### src/rtl/fp32_normalizer.sv
// Post-add normalizer for fp32: shifts the sum significand left to restore the hidden bit,
// adjusts or flushes the exponent, and packs the result through a two-stage valid/ready pipe.
module fp32_normalizer #(
   parameter int unsigned SIG_W = 24,
   parameter int unsigned EXP_W = 8,
   parameter int unsigned LZ_W  = 5,
   parameter int unsigned CNT_W = 16
) (
   input  logic             clk,
   input  logic             rst_n,
   input  logic             in_valid,
   output logic             in_ready,
   input  logic             in_sign,
   input  logic [EXP_W-1:0] in_exp,
   input  logic [SIG_W-1:0] in_sig,
   input  logic [LZ_W-1:0]  in_lz,
   output logic             out_valid,
   input  logic             out_ready,
   output logic [31:0]      out_result,
   output logic             out_underflow,
   output logic [CNT_W-1:0] uf_count
);

   localparam int unsigned RES_W = 32;

   // Stage 1 payload: classified beat waiting for its shift
   logic             s1_valid_q, s1_valid_d;
   logic             s1_sign_q,  s1_sign_d;
   logic [EXP_W-1:0] s1_exp_q,   s1_exp_d;
   logic [SIG_W-1:0] s1_sig_q,   s1_sig_d;
   logic [LZ_W-1:0]  s1_shift_q, s1_shift_d;
   logic             s1_uf_q,    s1_uf_d;

   logic             out_valid_q,     out_valid_d;
   logic [RES_W-1:0] out_result_q,    out_result_d;
   logic             out_underflow_q, out_underflow_d;
   logic [CNT_W-1:0] uf_count_q,      uf_count_d;

   logic             s2_free;
   logic             in_xfer;
   logic             zero;
   logic [EXP_W-1:0] lz_ext;
   logic [SIG_W-1:0] sig_s;

   assign s2_free  = !out_valid_q || out_ready;
   assign in_ready = !s1_valid_q || s2_free;
   assign in_xfer  = in_valid && in_ready;
   assign zero     = (in_sig == '0);
   assign lz_ext   = EXP_W'(in_lz);
   assign sig_s    = s1_sig_q << s1_shift_q;

   // Stage 1: classify ZERO / DENORM / NORMAL / UFLOW and pick shift and exponent
   always_comb begin
      s1_valid_d = s1_valid_q;
      s1_sign_d  = s1_sign_q;
      s1_exp_d   = s1_exp_q;
      s1_sig_d   = s1_sig_q;
      s1_shift_d = s1_shift_q;
      s1_uf_d    = s1_uf_q;
      if (in_xfer) begin
         s1_valid_d = 1'b1;
         s1_sig_d   = in_sig;
         s1_sign_d  = in_sign && !zero;
         s1_exp_d   = '0;
         s1_shift_d = '0;
         s1_uf_d    = 1'b0;
         if (zero) begin
            s1_uf_d = 1'b0;
         end else if (in_exp == '0) begin
            s1_uf_d = 1'b1;
         end else if (in_exp > lz_ext) begin
            s1_shift_d = in_lz;
            s1_exp_d   = in_exp - lz_ext;
         end else begin
            // in_exp <= in_lz < SIG_W, so in_exp-1 fits the shift field
            s1_shift_d = LZ_W'(in_exp - EXP_W'(1));
            s1_uf_d    = 1'b1;
         end
      end else if (s2_free) begin
         s1_valid_d = 1'b0;
      end
   end

   // Stage 2: apply shift and pack; holds while the consumer stalls
   always_comb begin
      out_valid_d     = out_valid_q;
      out_result_d    = out_result_q;
      out_underflow_d = out_underflow_q;
      if (s2_free) begin
         out_valid_d = s1_valid_q;
         if (s1_valid_q) begin
            out_result_d    = RES_W'({s1_sign_q, s1_exp_q, sig_s[SIG_W-2:0]});
            out_underflow_d = s1_uf_q;
         end
      end
   end

   // Saturating count of delivered underflow results
   always_comb begin
      uf_count_d = uf_count_q;
      if (out_valid_q && out_ready && out_underflow_q && (uf_count_q != '1)) begin
         uf_count_d = uf_count_q + CNT_W'(1);
      end
   end

   always_ff @(posedge clk or negedge rst_n) begin
      if (!rst_n) begin
         s1_valid_q      <= 1'b0;
         s1_sign_q       <= 1'b0;
         s1_exp_q        <= '0;
         s1_sig_q        <= '0;
         s1_shift_q      <= '0;
         s1_uf_q         <= 1'b0;
         out_valid_q     <= 1'b0;
         out_result_q    <= '0;
         out_underflow_q <= 1'b0;
         uf_count_q      <= '0;
      end else begin
         s1_valid_q      <= s1_valid_d;
         s1_sign_q       <= s1_sign_d;
         s1_exp_q        <= s1_exp_d;
         s1_sig_q        <= s1_sig_d;
         s1_shift_q      <= s1_shift_d;
         s1_uf_q         <= s1_uf_d;
         out_valid_q     <= out_valid_d;
         out_result_q    <= out_result_d;
         out_underflow_q <= out_underflow_d;
         uf_count_q      <= uf_count_d;
      end
   end

   assign out_valid     = out_valid_q;
   assign out_result    = out_result_q;
   assign out_underflow = out_underflow_q;
   assign uf_count      = uf_count_q;

endmodule
### config.mk
export PLATFORM = ihp-sg13g2
export DESIGN_NAME = fp32_normalizer
export DESIGN_NICKNAME = d
export VERILOG_FILES = /design/src/rtl/fp32_normalizer.sv
export SDC_FILE = /design/constraint.sdc
export NUM_CORES = 1
export LEC_CHECK = 0
export BUFFER_PORTS_ARGS = -buffer_cell sg13g2_buf_1
export CAP_MARGIN = 5
export CELL_PAD_IN_SITES_DETAIL_PLACEMENT = 1
export CELL_PAD_IN_SITES_GLOBAL_PLACEMENT = 1
export CORE_AREA = 18 18 139 189
export DETAILED_ROUTE_END_ITERATION = 10
export DIE_AREA = 0 0 157 207
export GPL_TIMING_DRIVEN = 0
export HOLD_SLACK_MARGIN = 0.15
export PLACE_DENSITY = 0.88
export REMOVE_ABC_BUFFERS = 1
export SLEW_MARGIN = 25
export SYNTH_ARGS = -nofsm -noshare
export SYNTH_HDL_FRONTEND = slang
export SYNTH_SLANG_ARGS = --single-unit
### constraint.sdc
create_clock -name clk -period 1.8 [get_ports clk]
set_input_delay 0.27 -clock clk [delete_from_list [all_inputs] [get_ports clk]]
set_output_delay 0.27 -clock clk [all_outputs]
set_load 0.1 [all_outputs]
Word-level counts from Yosys, hierarchy flattened --
Index checks and enable logic that the tools add are counted.
Word-level totals: flip-flop bits (word level) 90, latch bits 0, memory bits (writable) 0, memory bits (read-only) 0, input port bits 42, logic and storage cells 41, memories 0
Operators by class: add/sub/neg operators 3, multipliers 0, div/mod/pow operators 0, magnitude comparators 1, equal/unequal tests 1, shifts and indexed selects 1, mux-type cells 11, bitwise gates (word level) 0, reductions and logical operators 14
Operators by type and width (number):
- $logic_not 24->1 | 1
- $mux 8 | 3
- $shl 24x5->23 | 1
- $add 16x1->16 const B | 1
- $ne 16x16->1 const B | 1
- $mux 5 | 3
- $gt 8x5->1 | 1
- $logic_not 8->1 | 1
- $sub 8x5->8 | 1
- $logic_and 1x1->1 | 5
- $mux 1 | 5
- $sub 5x1->5 const B | 1
- $logic_not 1->1 | 3
- $logic_or 1x1->1 | 2
- $reduce_and 2->1 | 1
- $reduce_bool 2->1 | 1

Depth between registers and ports, before layout --
Gate-level depths: netlist (run 1).
depth in word-level cells 5, gate-level depth with buffers 8, mapped depth without buffers 6

Least setup slack after synthesis (run 1) --
OpenSTA, ideal clock, no wires.
path type register to register, start point reg out_valid_q, in the netlist out_valid, end point reg s1_shift_q[2], arrival time 2.075 ns, path slack -0.402 ns, stages on the path, launching flop included 7, buffers on the path 2, period minus slack after synthesis 2.202 ns, path through dfrbpq_1 nand3b_1 nand2_1 buf_1 buf_1 nand2_1 o21ai_1
On the way: longest elaborated chain between the ends 4
RTL lines:
- from (decl) | line 34 | logic out_valid_q, out_valid_d;
- from (signal assigned) | line 125 | out_valid_q <= out_valid_d;
- $logic_not 1->1 | line 45 | assign s2_free = !out_valid_q || out_ready;
- $logic_or 1x1->1 | line 45
- $logic_or 1x1->1 | line 46 | assign in_ready = !s1_valid_q || s2_free;
- via in_ready | line 12 | output logic in_ready,
- $logic_and 1x1->1 | line 47 | assign in_xfer = in_valid && in_ready;
- to (signal assigned) | line 123 | s1_shift_q <= s1_shift_d;
- to (decl) | line 31 | logic [LZ_W-1:0] s1_shift_q, s1_shift_d;
The timed path passes the listed nets, and every way through them passes these cells. A chain may end at the register's enable or synchronous reset.

Worst setup path after layout (run 1) --
start point in in_sig[18], end point reg s1_exp_q[4]
On the way: longest elaborated chain between the ends 2
RTL lines:
- from (decl) | line 15 | input logic [SIG_W-1:0] in_sig,
- $logic_not 24->1 | line 48 | assign zero = (in_sig == '0);
- $mux 8 | line 67 | if (zero) begin
- to (signal assigned) | line 121 | s1_exp_q <= s1_exp_d;
- to (decl) | line 29 | logic [EXP_W-1:0] s1_exp_q, s1_exp_d;
No other way between the ends.

==> flow_summary.yaml, run 1 <==
outcome:
  status: "complete, but fails checks"
  violations: "fanout limit"
timing:
  hold_violations: 0
  fanout_violations: 1
  slew_headroom_pct: 82.1
  fin_skew_ns: 0.00734
  worst_slew_pin_slew_ns: 0.450
  setup-tns-final_ns: 0
  setup_viol: 0
  finalCriticalPeriod_ns: 1.67
  rsz0062_at_grt: "no"
  finalCritPeriodShare_pct: 93.0
  hold_ws_ns: 0.169
  drv_slew: 0
  fmax_mhz: 597
clock_network:
  h-tree-depth: 4
  root_buffer: "buf_8"
  cts.sinks: 89
  insertion_delay_ns: 0.30
  clkSlewWorstSetupHoldPaths_ns: 0.03
  cts_tree: "built"
  numCtsBuffers: 17
  cts_buffer_depth: 2
  cts_setup_buffers: 0
route:
  wl_metal4_microns: 499
  ant_nets: 0
  wl_microns: 18400
  dr_total_vias: 3866
  dr.pass1.iters: 4
  routed_via_density: 6.61
  dr.max_layer_used: "Metal4"
  post_drt_wl_per_cell_microns: 31.5
  drtIter0Drc: 188
  wl_metal2_microns: 10900
  dr_wl_metal3_microns: 7070
  remaining_drc_errors: 0
floorplan:
  core-area_sq_mm: 0.0205
  die_h_microns: 207
  rows: 45
  start_util_pct: 43.6
  tap_cells: 0
  dieArea_sq_mm: 0.0325
  pin_count: 93
  chipWidth_microns: 157
critical_path:
  end_kind: "register"
  slowest_stage: "dlygate4sd3_1"
  timing.rr.start: "s1_shift_q[0]"
  critPathMaxStageDelay_ns: 0.36
  rr_endpoint: "out_result[14]"
  crit_path_cell_trace: "dlygate4sd3_1 > buf_1 > nor4_1 > nand4_1 > nor2_1 > or2_1 > or2_1 > o21ai_1"
  critPathLaunchType: "primary input"
  cpMostUsedCell: "or2_1"
  path_max_fanout: 7
  rrSetupSlack_ns: 0.15
  crit_arrival_ns: 1.84
  reg2reg_depth: 8
  crit_type: "primary input to register"
  required_ns: 1.96
hold_path:
  min_path_cells: 2
  hold_end: "s1_valid_q"
  hold_class: "primary input to register"
  min_from: "in_valid"
power_and_ir_drop:
  intPower_mw: 5.10
  power_switching_mw: 2.16
  seqPwrFrac_pct: 45.9
  swShare_pct: 29.8
  combPwrFrac_pct: 27.2
  finalPower_mw: 7.27
  leakage_nw: 639
  vdd_drop_max_uv: 64600
  power_density_mw_per_mm2: 693
  clock_power_share_pct: 26.9
synthesis:
  ys_warn_count: 1
  syn-cell-area_sq_mm: 0.00893
  synthCells: 451
  seq_area_frac_synth_pct: 48.8
  synth.ff_latch_count: 89
  dominantRegCellSynth: "dfrbpq_1"
  synth_cell_type_count: 31
  syn_area_per_cell_sq_um: 19.8
grt:
  grt_pass1_wl_microns: 28500
  grt_pass1_vias: 4014
  antenna_found_initial: 0
  grtUsageTotal_pct: 7.82
  grt_max_degree: 17
  overflow: 0
final_layout:
  final_cell_mix: "buf_1, dfrbpq_1, mux2_1"
  final_cells: 585
  syn_to_final_growth_pct: 17.4
  diodes: 0
  layout.nets: 622
  layout_commonest_cell: "buf_1"
  drive_gt1_share_pct: 3.42
placed_design:
  gp_congestion: 0.529
  dpl.cell_count: 558
  dp_hpwl_microns: 15000
  portBuffers: 92
flow_run:
  maxCapViolations: 0
==> worst max-delay path by stage <==
stage                  start        endpoint  slack (ns)  cells after the start
3_3_place_gp           rst_n    s1_sig_q[22]       -0.69                      1
6_report          in_sig[18]     s1_exp_q[4]        0.13                      8
2_1_floorplan      out_valid     s1_exp_q[1]       -1.06                      5
3_5_place_dp       in_exp[0]     s1_exp_q[4]        0.12                      7
5_1_grt           in_sig[18]     s1_exp_q[4]        0.05                      8
4_1_cts        s1_shift_q[0]  out_result[14]        0.15                      8
==> critical path, delay by kind of cell <==
kind	cells	cell delay (ns)
buffers and inverters	2	0.44
AOI/OAI and AO/OA	1	0.11
and+or+nand+nor	5	1.00
==> repair_timing <==
item,in CTS,in global routing
gates resized for setup,0,0
hold endpoints to repair,0,3
hold buffers,0,3
==> cells by family (layout without fill, tap and decap cells) <==
family / Yosys count / after routing / share of synthesized area [%]
and+or+nand+nor: 123 / 123 / 11.9
muxes: 91 / 91 / 23.0
DFF: 89 / 89 / 48.8
AOI/OAI and AO/OA: 69 / 69 / 7.69
buffers and inverters: 54 / 188 / 4.57
xor gates and xnor gates: 25 / 25 / 4.06
==> cells in the mapped netlist, drive strengths merged (2+ instances only) <==
cell / number / area share, %
mux2: 71 / 14
nor2b: 12 / 1.3
inv: 22 / 1.3
xnor2: 19 / 3.1
buf: 32 / 3.2
a21oi: 8 / 0.87
a21o: 3 / 0.43
nor3: 3 / 0.30
nor4: 11 / 1.3
dfrbpq: 89 / 49
and2: 3 / 0.30
nand2b: 11 / 1.1
nand3: 7 / 0.71
xor2: 6 / 0.98
a221oi: 4 / 0.65
mux4: 20 / 8.5
a22oi: 13 / 1.6
nand4: 5 / 0.61
or2: 4 / 0.41
o21ai: 41 / 4.2
nor2: 16 / 1.3
and4: 2 / 0.33
nand2: 46 / 3.7
==> metrics by stage <==
stage	utilization, %	area [sq um]	worst slack (ns)
after detailed placement	47.1	9650	0.121
after global placement	45.4	9310	-0.694
after CTS	50.9	10400	0.145
final	51.2	10500	0.126
after global routing	51.2	10500	0.0483
after floorplan	-	8640	-1.06
==> registers in the layout, summed over array words and instances, names as in the netlist, 5 cells and up <==
| name | flops |
|---|---|
| out_result | 32 |
| s1_exp_q | 8 |
| s1_shift_q | 5 |
| s1_sig_q | 23 |
| uf_count | 16 |
==> power by group through the flow <==
stage	Combinational (mW)	Clock, mW	Sequential (mW)
6_report	1.98	1.96	3.33
3_5_place_dp	1.98	0	3.36
4_1_cts	1.99	1.99	3.34
3_3_place_gp	1.87	0	3.40
5_1_grt	2.10	2.05	3.37
2_1_floorplan	0.729	0	4.17
==> layer usage <==
metal	global-route usage, %	up-vias
Metal2	21.7	1850
Metal1	-	1959
Metal4	0.0836	0
Metal3	10.7	57
Metal5	0	-
==> cell type report <==
cell class | instances | area (sq um)
multi-input combinational | 308 | 4160
clock inverter | 7 | 38.1
inverter | 22 | 120
fill | 1320 | 10000
clock buffer | 17 | 749
sequential | 89 | 4360
timing repair buffer | 142 | 1060
Power figures use the tool's default switching activity.
==> inputs of run 2 (changes only) <==
--- a/config.mk
+++ b/config.mk
@@ -5,16 +5,17 @@
 export SDC_FILE = /design/constraint.sdc
 export NUM_CORES = 1
 export LEC_CHECK = 0
+export ABC_AREA = 1
 export BUFFER_PORTS_ARGS = -buffer_cell sg13g2_buf_1
 export CAP_MARGIN = 5
 export CELL_PAD_IN_SITES_DETAIL_PLACEMENT = 1
 export CELL_PAD_IN_SITES_GLOBAL_PLACEMENT = 1
-export CORE_AREA = 18 18 139 189
+export CORE_AREA = 18 18 141 192
 export DETAILED_ROUTE_END_ITERATION = 10
-export DIE_AREA = 0 0 157 207
+export DIE_AREA = 0 0 159 210
 export GPL_TIMING_DRIVEN = 0
 export HOLD_SLACK_MARGIN = 0.15
-export PLACE_DENSITY = 0.88
+export PLACE_DENSITY = 0.91
 export REMOVE_ABC_BUFFERS = 1
 export SLEW_MARGIN = 25
 export SYNTH_ARGS = -nofsm -noshare
==> flow_summary.yaml, run 2 <==
critical_path:
  crit_arrival_ns: 1.94
  required_ns: 1.97
  slowest_stage: "dfrbpq_2"
  worst_path_dominant_cell_family: "simple AND/OR/NAND/NOR gates"
  rr_endpoint: "uf_count[13]"
  timing.rr.start: "uf_count[0]"
  crit_path_cell_trace: "nand2_2 > nor3_2 > nand4_1 > buf_2 > nor3_2 > nand3_1 > nor3_2 > buf_1 > buf_1 > buf_1 > buf_1 > buf_1 > buf_1 > nand3_1 > nand2_1"
  end_kind: "register"
  critical_path_buf_inv_count: 7
  path_max_fanout: 5
  crit_type: "register to register"
  critPathMaxStageDelay_ns: 0.21
  critPathLaunchType: "register"
  cpMostUsedCell: "buf_1"
  reg2reg_depth: 15
  rrSetupSlack_ns: 0.03
final_layout:
  final_cell_mix: "buf_1, nand2_1, inv_1"
  fin_util_pct: 52.5
  layout.nets: 836
  diodes: 0
  fin_area_sq_mm: 0.0109
  syn_to_final_growth_pct: 21.1
  final_cells: 799
  largest_register_ffs: 32
  nFillCells: 1488
  drive_gt1_share_pct: 7.63
  layout_commonest_cell: "buf_1"
route:
  wl_metal2_microns: 12100
  post_drt_wl_per_cell_microns: 26.4
  dr.max_layer_used: "Metal4"
  wl_metal4_microns: 702
  dr_total_vias: 4827
  remaining_drc_errors: 0
  wl_microns: 21100
  dr_wl_metal3_microns: 8240
  ant_nets: 0
  routed_via_density: 6.04
  dr.pass1.iters: 4
  drtIter0Drc: 281
synthesis:
  yosys.area.top_type: "dfrbpq_1"
  seq_area_frac_synth_pct: 48.3
  synth.ff_latch_count: 89
  ys_warn_count: 1
  synth_cell_type_count: 26
  syn-cell-area_sq_mm: 0.00902
  synthCells: 632
  synth.area.top_cells: "dfrbpq_1, nand2_1, o21ai_1, inv_1, a21oi_1"
  synthDominantCellAreaShare_pct: 48.3
  synthMostInstantiatedCell: "nand2_1"
  dominantRegCellSynth: "dfrbpq_1"
  syn_area_per_cell_sq_um: 14.3
  synth_commonest_cells: "nand2_1, dfrbpq_1, o21ai_1"
hold_path:
  hold_class: "primary input to register"
  hold_end: "s1_sig_q[7]"
  min_path_cells: 3
  min_from: "in_sig[7]"
clock_network:
  root_buffer: "buf_8"
  insertion_delay_ns: 0.30
  clkSlewWorstSetupHoldPaths_ns: 0.03
  cts_tree: "built"
  h-tree-depth: 4
  cts.sinks: 89
  cts_buffer_depth: 2
  numCtsBuffers: 17
timing:
  setup_viol: 0
  fin_skew_ns: 0.00650
  fmax_mhz: 565
  worst_slew_pin_slew_ns: 0.431
  finalCriticalPeriod_ns: 1.77
  hold_violations: 0
  drv_slew: 0
  slew_headroom_pct: 82.8
  finalCritPeriodShare_pct: 98.2
  fanout_violations: 1
placed_design:
  dpl.cell_count: 754
  dp_hpwl_microns: 16800
  portBuffers: 92
  gp_congestion: 0.535
  placed_area_sq_mm: 0.00988
grt:
  grt_pass1_wl_microns: 33300
  grt_max_degree: 17
  grtUsageTotal_pct: 8.53
  overflow: 0
  antenna_found_initial: 0
  grt_pass1_vias: 5045
power_and_ir_drop:
  finalPower_mw: 7.40
  power_density_mw_per_mm2: 677
  vdd_drop_max_uv: 8220
  leakage_nw: 591
floorplan:
  dieArea_sq_mm: 0.0334
  die_h_microns: 210
  chipWidth_microns: 159
  rows: 45
  core-area_sq_mm: 0.0208
  start_util_pct: 43.3
  pin_count: 93
  tap_cells: 0
flow_run:
  maxCapViolations: 0
outcome:
  status: "complete, but fails checks"
  violations: "fanout limit"
-- run 2: changes by cell type after synthesis, moves of 4 or more --
cell / delta
a21oi_1: +29
buf_1: +5
buf_2: -5
inv_1: +59
mux2_1: -57
mux4_1: -20
nand2_1: +71
nand2_2: +22
nand3_1: +29
nor2_1: +26
nor4_1: -5
o21ai_1: +42
or2_1: -4
xnor2_1: -11
-- run 2: layer usage --
layer   vias to the layer above  GRT usage [%]
Metal1                     2467              -
Metal2                     2266           23.4
Metal3                       94           11.8
Metal4                        0          0.457
Metal5                        -              0
-- run 2: area by class of cell --
class | instances | area [sq um] | share of cell area (%)
Clock inverter | 7 | 38.1 | 0.349
Timing Repair Buffer | 174 | 1350 | 12.4
Inverter | 82 | 452 | 4.13
Clock buffer | 17 | 749 | 6.86
Sequential cell | 89 | 4370 | 40.0
Multi-Input combinational cell | 430 | 3970 | 36.3
-- run 2: worst max path at each step --
stage,start,endpoint,cells past startpoint
final,uf_count[0],uf_count[13],15
after global routing,uf_count[0],uf_count[13],15
after CTS,uf_count[0],uf_count[1],13
after detailed placement,uf_count[0],uf_count[1],12
after global placement,out_ready,out_result[6],9
after floorplan,out_valid,s1_exp_q[0],4
-- run 2: cell families (layout without fill, tap and decap cells) --
group / count (synthesis) / in the layout / share of synthesized area (%)
simple gates: 261 / 261 / 24.0
compound gates: 142 / 142 / 15.0
buf+inv: 113 / 280 / 7.80
flops: 89 / 89 / 48.3
mux: 14 / 14 / 2.81
xor+xnor: 13 / 13 / 2.09
-- run 2: report_power, final --
group / internal (mW) / switching, mW
Clock: 1.34 / 0.612
Combinational: 0.457 / 1.63
Sequential: 3.20 / 0.158
Total: 5.00 / 2.40
-- run 2: stage by stage --
step / setup TNS (ns) / hold WS, ns / worst slack, ns
detailed placement: -9.62 / 0.282 / -0.497
CTS: 0 / 0.151 / 0.00510
global placement: -90.41 / 0.278 / -0.819
finish: 0 / 0.162 / 0.0316
global route: -0.121 / 0.157 / -0.0465
floorplan: -43.73 / 0.266 / -1.03
-- run 2: repair_timing --
action,in CTS,in global routing
endpoints found under the setup margin,31,36
gates resized for setup,11,12
hold endpoints to repair,3,0
pin swaps,5,7
hold buffers,3,0
setup buffers,6,13
-- run 2: worst min-delay path, cell delays in order --
cell and delay [ns]:
buf_1 0.05, inv_1 0.04, o21ai_1 0.06
==> inputs of run 3 (changes only) <==
--- a/config.mk
+++ b/config.mk
@@ -5,17 +5,17 @@
 export SDC_FILE = /design/constraint.sdc
 export NUM_CORES = 1
 export LEC_CHECK = 0
-export ABC_AREA = 1
 export BUFFER_PORTS_ARGS = -buffer_cell sg13g2_buf_1
 export CAP_MARGIN = 5
 export CELL_PAD_IN_SITES_DETAIL_PLACEMENT = 1
 export CELL_PAD_IN_SITES_GLOBAL_PLACEMENT = 1
-export CORE_AREA = 18 18 141 192
+export CORE_AREA = 18 18 139 189
+export CTS_BUF_LIST = sg13g2_buf_2
 export DETAILED_ROUTE_END_ITERATION = 10
-export DIE_AREA = 0 0 159 210
+export DIE_AREA = 0 0 157 207
 export GPL_TIMING_DRIVEN = 0
 export HOLD_SLACK_MARGIN = 0.15
-export PLACE_DENSITY = 0.91
+export PLACE_DENSITY = 0.88
 export REMOVE_ABC_BUFFERS = 1
 export SLEW_MARGIN = 25
 export SYNTH_ARGS = -nofsm -noshare
==> flow_summary.yaml, run 3 (synthesis gave the netlist of run 1 again) <==
outcome:
  status: "complete, but fails checks"
  violations: "fanout limit"
route:
  ant_nets: 0
  post_drt_wl_per_cell_microns: 30.4
  wl_metal2_microns: 10800
  dr_wl_metal3_microns: 6970
  routed_via_density: 6.41
  dr_total_vias: 3900
  drtIter0Drc: 230
  wl_metal4_microns: 725
  remaining_drc_errors: 0
  wl_microns: 18500
  dr.pass1.iters: 4
critical_path:
  path_max_fanout: 8
  crit_path_cell_trace: "dlygate4sd3_1 > buf_1 > nand3b_1 > nand2_1 > buf_1 > buf_1 > buf_1 > buf_1 > mux2_1"
  crit_arrival_ns: 1.92
  critical_path_buf_inv_count: 6
  slowest_stage: "dlygate4sd3_1"
  cpMostUsedCell: "buf_1"
  end_kind: "register"
  critPathMaxStageDelay_ns: 0.36
  crit_type: "primary input to register"
  required_ns: 2.03
  worst_path_dominant_cell_family: "buffers and inverters"
  critPathLaunchType: "primary input"
grt:
  overflow: 0
  grt_pass1_vias: 4104
  grt_max_degree: 17
  grtUsageTotal_pct: 7.79
  antenna_found_initial: 0
  grt_pass1_wl_microns: 28600
power_and_ir_drop:
  finalPower_mw: 5.92
  seqPwrFrac_pct: 55.7
  power_density_mw_per_mm2: 577
  leakage_nw: 641
  intPower_mw: 3.96
  power_switching_mw: 1.97
  combPwrFrac_pct: 33.9
  vdd_drop_max_uv: 16900
  swShare_pct: 33.2
  clock_power_share_pct: 10.4
timing:
  rsz0062_at_grt: "no"
  finalCriticalPeriod_ns: 1.70
  setup_ws_ns: 0.102
  slew_headroom_pct: 82.2
  worst_slew_pin_slew_ns: 0.446
  drv_slew: 0
  fmax_mhz: 589
  setup_viol: 0
  hold_violations: 0
  fin_skew_ns: 0.0159
  fanout_violations: 1
  finalCritPeriodShare_pct: 94.3
final_layout:
  largest_register_ffs: 32
  layout_commonest_cell: "buf_1"
  drive_gt1_share_pct: 3.29
  syn_to_final_growth_pct: 15.0
  layout.nets: 645
  diodes: 0
  final_cell_mix: "buf_1, dfrbpq_1, mux2_1"
  fin_util_pct: 50.1
flow_run:
  maxCapViolations: 0
clock_network:
  holdBufCountCts: 24
  clkSlewWorstSetupHoldPaths_ns: 0.08
  cts_buffer_depth: 2
  cts_tree: "built"
  numCtsBuffers: 17
  insertion_delay_ns: 0.33
  h-tree-depth: 4
  root_buffer: "buf_2"
  cts_setup_buffers: 0
  cts_resized: 0
  cts.sinks: 89
floorplan:
  dieArea_sq_mm: 0.0325
  chipWidth_microns: 157
  tap_cells: 0
  rows: 45
  die_h_microns: 207
  core-area_sq_mm: 0.0205
  start_util_pct: 43.6
  pin_count: 93
placed_design:
  dp_hpwl_microns: 15000
  portBuffers: 92
  post-place-ws_ns: 0.121
  gp_congestion: 0.529
hold_path:
  hold_class: "primary input to register"
==> run 3: power groups by stage <==
stage / Combinational [mW] / Sequential, mW / Clock (mW)
2_1_floorplan: 0.729 / 4.17 / 0
6_report: 2.01 / 3.30 / 0.615
3_3_place_gp: 1.87 / 3.40 / 0
5_1_grt: 2.13 / 3.33 / 0.714
3_5_place_dp: 1.98 / 3.36 / 0
4_1_cts: 2.02 / 3.31 / 0.639
==> run 3: worst paths after layout <==
check / startpoint / endpoint / slack (ns) / cells after the start
max: out_ready / s1_sig_q[13] / 0.10 / 9
min: in_exp[5] / s1_exp_q[5] / 0.22 / 3
max reg2reg: s1_shift_q[0] / out_result[14] / 0.21 / 8
min reg2reg: s1_sign_q / s1_sign_q / 0.29 / 2
max in group asynchronous: rst_n / s1_exp_q[4] / 0.69 / 5
min in group asynchronous: rst_n / s1_exp_q[6] / 0.29 / 2
==> run 3: layout make-up <==
class                      count  area, sq um
fill                        1343        10200
multi-input combinational    308         4160
timing repair buffer         165         1430
sequential                    89         4360
inverter                      22          120
clock inverter                 7         38.1
clock buffer                  17          154
==> run 3: per-layer routing <==
| metal | global-route usage, % | share of wire, % | vias up |
|---|---|---|---|
| Metal3 | 10.6 | 38 | 75 |
| Metal2 | 21.6 | 58 | 1824 |
| Metal5 | 0 | 0.19 | - |
| Metal1 | - | - | 1998 |
| Metal4 | 0.195 | 3.9 | 3 |
==> run 3: worst reg2reg max path: cells and delay by family, from the launching register on <==
| kind | cells | stage delay (ns) |
|---|---|---|
| buffers and inverters | 3 | 0.52 |
| AOI/OAI and AO/OA | 3 | 0.37 |
| muxes | 1 | 0.33 |
| DFF | 1 | 0.18 |
| and+or+nand+nor | 1 | 0.09 |
==> run 3: per-stage QoR <==
| step | cells | TNS (ns) | hold WS [ns] | cell area, sq um |
|---|---|---|---|---|
| 6_report | 608 | 0 | 0.215 | 10300 |
| 5_1_grt | 608 | 0 | 0.164 | 10300 |
| 4_1_cts | 606 | 0 | 0.154 | 10200 |
| 3_5_place_dp | 558 | 0 | 0.279 | 9650 |
| 3_3_place_gp | 511 | -68.47 | 0.273 | 9310 |
| 2_1_floorplan | 419 | -36.02 | 0.262 | 8640 |
